<file path="src/rtl/mr_control_unit_if.sv">
// Control-unit bus: IR fields, flags and run in; load enables, selects and status out.
// master = datapath/IR side, slave = control unit.
interface mr_control_unit_if #(
    parameter int CNT_W = 16
);
    logic             run;
    logic [1:0]       ir_op;
    logic [2:0]       ir_cond;
    logic [2:0]       ir_fn;
    logic             flag_z;
    logic             flag_n;

    logic             ld_pc;
    logic             ld_ir;
    logic             ld_ra;
    logic             ld_rf;
    logic             ld_flags;
    logic             mem_we;
    logic             sel_addr;
    logic             sel_pc;
    logic             sel_rf_in;
    logic             busy;
    logic [2:0]       state;
    logic [CNT_W-1:0] instr_cnt;

    modport master (
        output run, ir_op, ir_cond, ir_fn, flag_z, flag_n,
        input  ld_pc, ld_ir, ld_ra, ld_rf, ld_flags, mem_we,
               sel_addr, sel_pc, sel_rf_in, busy, state, instr_cnt
    );

    modport slave (
        input  run, ir_op, ir_cond, ir_fn, flag_z, flag_n,
        output ld_pc, ld_ir, ld_ra, ld_rf, ld_flags, mem_we,
               sel_addr, sel_pc, sel_rf_in, busy, state, instr_cnt
    );
endinterface

</file>
<file path="src/rtl/mr_control_unit.sv">
// Fetch/decode/execute sequencer: 3 cycles per instruction; run only starts work and never aborts it.
// Optional MR_CU_SINGLE_STEP_EN adds step_mode: one instruction per run rising edge.
module mr_control_unit #(
    parameter int         CNT_W  = 16,
    parameter logic [2:0] CMP_FN = 3'b111
) (
    input  logic             clk,
    input  logic             rst,
`ifdef MR_CU_SINGLE_STEP_EN
    input  logic             step_mode,
`endif
    mr_control_unit_if.slave cu
);

    typedef enum logic [2:0] {
        S_IDLE   = 3'd0,
        S_FETCH  = 3'd1,
        S_DECODE = 3'd2,
        S_LOAD   = 3'd3,
        S_STORE  = 3'd4,
        S_BRANCH = 3'd5,
        S_ALU    = 3'd6
    } state_t;

    state_t           state_q;
    state_t           state_d;
    logic [CNT_W-1:0] cnt_q;
    logic             exec_exit;
    logic             br_take;
    logic             start_ok;
    logic             cont_ok;

`ifdef MR_CU_SINGLE_STEP_EN
    logic run_q;

    always_ff @(posedge clk) begin
        if (rst) run_q <= 1'b0;
        else     run_q <= cu.run;
    end

    // In step mode a held run must not retrigger: only its rising edge starts work.
    assign start_ok = step_mode ? (cu.run && !run_q) : cu.run;
    assign cont_ok  = !step_mode && cu.run;
`else
    assign start_ok = cu.run;
    assign cont_ok  = cu.run;
`endif

    always_comb begin
        br_take = 1'b0;
        case (cu.ir_cond)
            3'b000:  br_take = 1'b1;
            3'b001:  br_take = cu.flag_z;
            3'b010:  br_take = cu.flag_n;
            3'b011:  br_take = cu.flag_n | cu.flag_z;
            3'b100:  br_take = 1'b0;
            3'b101:  br_take = !cu.flag_z;
            3'b110:  br_take = !cu.flag_n;
            default: br_take = !cu.flag_n & !cu.flag_z;
        endcase
    end

    always_comb begin
        state_d      = state_q;
        exec_exit    = 1'b0;
        cu.ld_pc     = 1'b0;
        cu.ld_ir     = 1'b0;
        cu.ld_ra     = 1'b0;
        cu.ld_rf     = 1'b0;
        cu.ld_flags  = 1'b0;
        cu.mem_we    = 1'b0;
        cu.sel_addr  = 1'b0;
        cu.sel_pc    = 1'b0;
        cu.sel_rf_in = 1'b0;
        case (state_q)
            S_IDLE: begin
                if (start_ok) state_d = S_FETCH;
            end
            S_FETCH: begin
                cu.ld_ir = 1'b1;
                cu.ld_pc = 1'b1;
                state_d  = S_DECODE;
            end
            S_DECODE: begin
                cu.ld_ra = 1'b1;
                case (cu.ir_op)
                    2'b00:   state_d = S_LOAD;
                    2'b01:   state_d = S_STORE;
                    2'b10:   state_d = S_BRANCH;
                    default: state_d = S_ALU;
                endcase
            end
            S_LOAD: begin
                cu.sel_addr  = 1'b1;
                cu.sel_rf_in = 1'b1;
                cu.ld_rf     = 1'b1;
                cu.ld_flags  = 1'b1;
                exec_exit    = 1'b1;
            end
            S_STORE: begin
                cu.sel_addr = 1'b1;
                cu.mem_we   = 1'b1;
                exec_exit   = 1'b1;
            end
            S_BRANCH: begin
                cu.ld_pc  = br_take;
                cu.sel_pc = br_take;
                exec_exit = 1'b1;
            end
            S_ALU: begin
                cu.ld_flags = 1'b1;
                cu.ld_rf    = (cu.ir_fn != CMP_FN);
                exec_exit   = 1'b1;
            end
            default: state_d = S_IDLE;
        endcase

        if (exec_exit) state_d = cont_ok ? S_FETCH : S_IDLE;

        // A reset edge must not commit any side effect of the cycle it lands in.
        if (rst) begin
            cu.ld_pc     = 1'b0;
            cu.ld_ir     = 1'b0;
            cu.ld_ra     = 1'b0;
            cu.ld_rf     = 1'b0;
            cu.ld_flags  = 1'b0;
            cu.mem_we    = 1'b0;
            cu.sel_addr  = 1'b0;
            cu.sel_pc    = 1'b0;
            cu.sel_rf_in = 1'b0;
        end
    end

    always_ff @(posedge clk) begin
        if (rst) begin
            state_q <= S_IDLE;
            cnt_q   <= '0;
        end else begin
            state_q <= state_d;
            if (exec_exit) cnt_q <= cnt_q + CNT_W'(1);
        end
    end

    assign cu.busy      = (state_q != S_IDLE);
    assign cu.state     = state_q;
    assign cu.instr_cnt = cnt_q;

endmodule

</file>
<file path="src/flat_wrapper.sv">
// flat-port wrapper written by rule: the top's interface ports become plain ports
module mr_control_unit_flat 
#(
    parameter int         CNT_W  = 16,
    parameter logic [2:0] CMP_FN = 3'b111
)
  (clk, rst, cu_run, cu_ir_op, cu_ir_cond, cu_ir_fn, cu_flag_z, cu_flag_n, cu_ld_pc, cu_ld_ir, cu_ld_ra, cu_ld_rf, cu_ld_flags, cu_mem_we, cu_sel_addr, cu_sel_pc, cu_sel_rf_in, cu_busy, cu_state, cu_instr_cnt);
  mr_control_unit_if #(.CNT_W(CNT_W)) cu_i ();
  input  logic clk;
  input  logic rst;
  input wire logic [$bits(cu_i.run)-1:0] cu_run;
  input wire logic [$bits(cu_i.ir_op)-1:0] cu_ir_op;
  input wire logic [$bits(cu_i.ir_cond)-1:0] cu_ir_cond;
  input wire logic [$bits(cu_i.ir_fn)-1:0] cu_ir_fn;
  input wire logic [$bits(cu_i.flag_z)-1:0] cu_flag_z;
  input wire logic [$bits(cu_i.flag_n)-1:0] cu_flag_n;
  output wire logic [$bits(cu_i.ld_pc)-1:0] cu_ld_pc;
  output wire logic [$bits(cu_i.ld_ir)-1:0] cu_ld_ir;
  output wire logic [$bits(cu_i.ld_ra)-1:0] cu_ld_ra;
  output wire logic [$bits(cu_i.ld_rf)-1:0] cu_ld_rf;
  output wire logic [$bits(cu_i.ld_flags)-1:0] cu_ld_flags;
  output wire logic [$bits(cu_i.mem_we)-1:0] cu_mem_we;
  output wire logic [$bits(cu_i.sel_addr)-1:0] cu_sel_addr;
  output wire logic [$bits(cu_i.sel_pc)-1:0] cu_sel_pc;
  output wire logic [$bits(cu_i.sel_rf_in)-1:0] cu_sel_rf_in;
  output wire logic [$bits(cu_i.busy)-1:0] cu_busy;
  output wire logic [$bits(cu_i.state)-1:0] cu_state;
  output wire logic [$bits(cu_i.instr_cnt)-1:0] cu_instr_cnt;
  assign cu_i.run = cu_run;
  assign cu_i.ir_op = cu_ir_op;
  assign cu_i.ir_cond = cu_ir_cond;
  assign cu_i.ir_fn = cu_ir_fn;
  assign cu_i.flag_z = cu_flag_z;
  assign cu_i.flag_n = cu_flag_n;
  assign cu_ld_pc = cu_i.ld_pc;
  assign cu_ld_ir = cu_i.ld_ir;
  assign cu_ld_ra = cu_i.ld_ra;
  assign cu_ld_rf = cu_i.ld_rf;
  assign cu_ld_flags = cu_i.ld_flags;
  assign cu_mem_we = cu_i.mem_we;
  assign cu_sel_addr = cu_i.sel_addr;
  assign cu_sel_pc = cu_i.sel_pc;
  assign cu_sel_rf_in = cu_i.sel_rf_in;
  assign cu_busy = cu_i.busy;
  assign cu_state = cu_i.state;
  assign cu_instr_cnt = cu_i.instr_cnt;
  mr_control_unit #(.CNT_W(CNT_W), .CMP_FN(CMP_FN)) u_core (.clk(clk), .rst(rst), .cu(cu_i));
endmodule
</file>
<file path="config.mk">
export PLATFORM = ihp-sg13g2
export DESIGN_NAME = mr_control_unit_flat
export DESIGN_NICKNAME = d
export VERILOG_FILES = /design/src/rtl/mr_control_unit_if.sv /design/src/rtl/mr_control_unit.sv /design/src/flat_wrapper.sv
export SDC_FILE = /design/constraint.sdc
export NUM_CORES = 1
export LEC_CHECK = 0
export ABC_AREA = 1
export BUFFER_PORTS_ARGS = -buffer_cell sg13g2_buf_2
export CAP_MARGIN = 40
export CORE_UTILIZATION = 35
export CTS_CLUSTER_DIAMETER = 40
export DETAILED_ROUTE_END_ITERATION = 10
export GPL_ROUTABILITY_DRIVEN = 0
export GPL_TIMING_DRIVEN = 0
export PLACE_DENSITY = 0.7
export SYNTH_ARGS = -nofsm -noshare
export SYNTH_HDL_FRONTEND = slang
export SYNTH_SLANG_ARGS = --single-unit
export TNS_END_PERCENT = 30
</file>
<file path="constraint.sdc">
create_clock -name clk -period 1.2 [get_ports clk]
set_clock_uncertainty 0.15 [all_clocks]
set_input_delay 0.24 -clock clk [delete_from_list [all_inputs] [get_ports clk]]
set_output_delay 0.24 -clock clk [all_outputs]
set_load 0.01 [all_outputs]
</file>
Yosys cells after proc, flatten, opt, wreduce, memory -nomap -nowiden
Cells that the tools add are included.
Operators by class
  $add $sub $neg: 1
  equality and inequality tests: 17
  multiplexer cells: 25
  bitwise logic cells: 2
  reductions and logical operators: 10
Operators with widths (number)
  equality test 3 bit (second input constant): 6
  two-way mux 1 bit: 18
  adder 16 x 1 -> 16 bit (second input constant): 1
  equality test 3 x 2 -> 1 bit (second input constant): 4
  case mux 3 bit (4 select lines): 1
  case mux 3 bit (3 select lines): 1
  case mux 1 bit (7 select lines): 1
  equality test 3 x 1 -> 1 bit (second input constant): 2
  logical NOT 3 bit: 2
  two-way mux 3 bit: 2
  case mux 1 bit (2 select lines): 2
  OR reduction 2 bit: 2
  OR reduction 4 bit: 1
  != test 3 x 2 -> 1 bit (second input constant): 1
  != test 3 bit (second input constant): 1
  nonzero test 3 bit: 1
  equality test 2 x 1 -> 1 bit (second input constant): 1
  equality test 2 bit (second input constant): 1
  logical NOT 1 bit: 2
  logical NOT 2 bit: 1
  != test 2 x 1 -> 1 bit (second input constant): 1
  AND reduction 2 bit: 1
  bitwise AND 1 bit: 1
  bitwise OR 1 bit: 1
Word-level totals
  register bits after elaboration: 19
  input port bits: 13
  output and inout port bits: 29
  word-level logic and storage cells: 57

Logic depth before layout (Yosys ltp)
  depth after elaboration: 5
  depth in mapped cells: 11
  depth with buffers taken out: 11

Worst setup path after synthesis
Ideal clock, no wire load.
  path type: register -> register
  from: register u_core.state_q[2], in the netlist u_core.cu.state[2]
  to: register u_core.cnt_q[8], in the netlist u_core.cu.instr_cnt[8]
  library setup time: 0.118 ns
  arrival time: 0.931 ns
  required time: 0.932 ns
  path slack: 0.001 ns
  stages on the path, launching flop included: 11
  buffers on the path: 0
  clock period less this slack: 1.199 ns
  cells stage by stage: dfrbpq_1 nor2_2 nor3_2 nor2b_2 nor2_2 nand2_2 nor3_2 nand2_2 nor2b_2 nor2_1 nor2_2
Between the ends
  longest elaborated chain between the ends: 3
  elaborated cells between the ends (all ways): 6
  those cells by class: 4 x eq/ne; 1 x mux; 1 x reduce/logical
Ends and longest elaborated chain
  from (decl): line mr_control_unit.sv:25  | state_t state_q;
  from (signal assigned): line mr_control_unit.sv:139  | state_q <= state_d;
  equality test 3 x 2 -> 1 bit / equality test 3 bit (equally long branches): line mr_control_unit.sv:75  | case (state_q)
  OR reduction 4 bit (no source line) *
  two-way mux 1 bit *: line mr_control_unit.sv:75
  to (signal assigned): line mr_control_unit.sv:140  | if (exec_exit) cnt_q <= cnt_q + CNT_W'(1);
  to (decl): line mr_control_unit.sv:27  | logic [CNT_W-1:0] cnt_q;
Every way passes the cells marked *; elsewhere a longest branch is shown, timed or not.
A chain may end at the register's enable or synchronous reset.

Worst setup path in the final report
  from: register u_core.state_q[1], in the netlist u_core.cu.state[1]
  to: register u_core.cnt_q[8], in the netlist u_core.cu.instr_cnt[8]
The elaborated chain is that of the path after synthesis.

==> metrics.txt <==
simple logic cell fraction of the synthesized area=41.29%; Max-Cap Viols=0; DP Area=2486 µm²; H-tree depth=2; cells after synthesis=140; Longest Clk Path Bufs=2; Compound-Gate Fraction of Synth Area=4.608%; final std cells w/o fill=238; Final Hold Violating Endpoints=0; drt wl/cell=19.13 µm; Post-Layout Inst Area=2938 µm²; CTS buffer count=5; IO Count=42; drt first pass iters=4; synthesis-to-finish area growth=49.22%; GR peak layer=Metal2; tap cells=0; Critical Path RT=1.12 ns; Metal2 Usage GRT=13.83%; Final Core Density=54.97%; Final WS setup=-0.1020 ns; Worst EP arrival=1.22 ns; Synth top area share=47.28%; initial DRC count=58; clk root buf=buf_4; Hold WS=0.09394 ns; row cnt=19; max-fanout violation count=0; Synth area leader=dfrbpq_1; crit end category=flip-flop; clock latency on the worst-skew pair=0.19 ns; synthesis warning total=1; dpl hpwl=3.266 mm; CTS tree=built; pre-CTS setup slack=-0.3108 ns; vias in the first global route=1167; CP Launch Type=flip-flop; die footprint=12100 µm²; VDD IR-drop max=1.898 mV; Netlist cell types=24; slew margin rel.=91.44%; RSZ-0062 raised after global routing=yes; first-pass GRT wire length=7.336 mm; die width=110.0 µm; final antenna-violating net count=0; Congestion Overflow GR=0; Final Max Slew Viols=0; GRT Metal3 Usage=8.935%; Port Buffers=41; Synth Area per Inst=14.06 µm²; share of cells above drive strength 1=41.18%; register area share after synthesis=47.28%; total core area=5343 µm²; failing checks=negative setup slack; Via Count=1125; starting density of the core=36.84%; Detailed Route WL=4.552 mm; # DRC=0; fin crit period=1.302 ns; overall global routing resource usage=5.533%; Overall Power=1.379 mW; FMAX=768.1 MHz; antenna violations before repair=0; Metal4 layer usage reported by global route=0%; mapped cell area=1969 µm²; synthesis-stage register bit count=19; Layout Nets=252; overall die height=110.0 µm; CP Class=flip-flop to flip-flop; post-route setup TNS=-0.9963 ns; CP Max Fanout=5; largest net degree at the start of global routing=9; clk slew on worst S/H paths=0.05 ns; Tcrit/Tclk final=108.5%; P_leak=162.8 nW; XOR/XNOR Fraction of Synth Area=0.7373%; outcome=finished, violations left; placed insts=201; HP Class=input pin to flip-flop; DR vias/cell=4.727; fillcell total=324; final setup fails=17; combinational family with the most area after synthesis=simple AND/OR/NAND/NOR gates; CTS sink cnt=19; n_diodes=0; post-synthesis mux area share=0%; pwr/cell area=469.6 nW/µm²; main area contributors after synthesis=dfrbpq_1, nor2_1, nor3_1, nand2_1, inv_1; worst slew pin tran=0.2146 ns
[flip-flops by register name (all words and copies together), names as in the netlist]
| signal | count |
|---|---|
| u_core.cu.instr_cnt | 16 |
| u_core.cu.state | 3 |
[report_power, final]
| group | internal (mW) | switching, mW | total [mW] |
|---|---|---|---|
| clock | 0.156 | 0.153 | 0.309 |
| combinational | 0.0857 | 0.0984 | 0.184 |
| sequential | 0.877 | 0.00968 | 0.886 |
[synth_stat cells]
library cell,n
a21oi_1,7
and2_1,1
and3_1,1
buf_1,2
dfrbpq_1,19
inv_1,16
inv_4,1
nand2_1,13
nand2_2,7
nand2b_1,3
nand3_1,4
nand3b_1,1
nand4_1,4
nor2_1,26
nor2_2,3
nor2b_1,5
nor2b_2,3
nor3_1,14
nor3_2,3
nor4_1,1
o21ai_1,3
or2_1,1
tiehi,1
xnor2_1,1
[critical path, cell delays in order, from the launching register on]
cell and delay (ns):
dfrbpq_2 0.20, inv_4 0.04, nand2_2 0.09, nor2b_2 0.13, nor2_2 0.09, nand2_2 0.10, nor3_2 0.16, nand2_2 0.07
nor2b_2 0.06, nor2_1 0.05, nor2_2 0.04
[layer usage]
metal   routed length (µm)  vias up  share of wire (%)
Metal4                  20        0               0.44
Metal2                2561      475                 56
Metal5                   0        -                  0
Metal3                1970        6                 43
Metal1                   -      644                  -
[final cells by class]
cell class                      count  area, µm²  area share [%]
Multi-Input combinational cell    101      988.8           33.66
Clock inverter                      1      5.443          0.1853
Inverter                           17      101.6           3.459
Timing Repair Buffer               74      645.9           21.99
Buffer                              2      32.66           1.112
Sequential cell                    19      952.6           32.43
Tie cell                           19      137.9           4.694
Clock buffer                        5      72.58           2.471
[cells by family (layout without fill, tap and decap cells)]
| logic type | after synthesis | after routing |
|---|---|---|
| AOI/OAI and AO/OA | 10 | 10 |
| xor gates and xnor gates | 1 | 1 |
| buffers and inverters | 19 | 99 |
| DFF | 19 | 19 |
| other | 1 | 19 |
| and+or+nand+nor | 90 | 90 |
[layout by cell type (no fill, tap or decap), drive strengths merged]
cell type / n
nor4: 1
nand4: 4
dfrbpq: 19
nand3b: 1
nand3: 4
tiehi: 19
and3: 1
nand2: 20
buf: 81
and2: 1
nor2: 29
xnor2: 1
nand2b: 3
or2: 1
a21oi: 7
o21ai: 3
nor3: 17
inv: 18
nor2b: 8
[timing repair]
action                     CTS  global route
resized for setup           31             9
setup buffers               15            16
setup endpoints to repair   17            21
pin swaps                    8             9
cloned                       0             0
hold buffers                 0             0
[final timing paths]
path	cells past startpoint	to	slack (ns)	start
min reg2reg	2	u_core.cu.instr_cnt[15]$_SDFFE_PP0P_	0.15	u_core.cu.instr_cnt[15]$_SDFFE_PP0P_
max	10	u_core.cu.instr_cnt[8]$_SDFFE_PP0P_	-0.10	u_core.cu.state[1]$_SDFFE_PP0P_
min	3	u_core.cu.state[0]$_SDFFE_PP0P_	0.09	cu_run
max reg2reg	10	u_core.cu.instr_cnt[8]$_SDFFE_PP0P_	-0.10	u_core.cu.state[1]$_SDFFE_PP0P_
No activity file was read; power rests on OpenSTA's default activity.
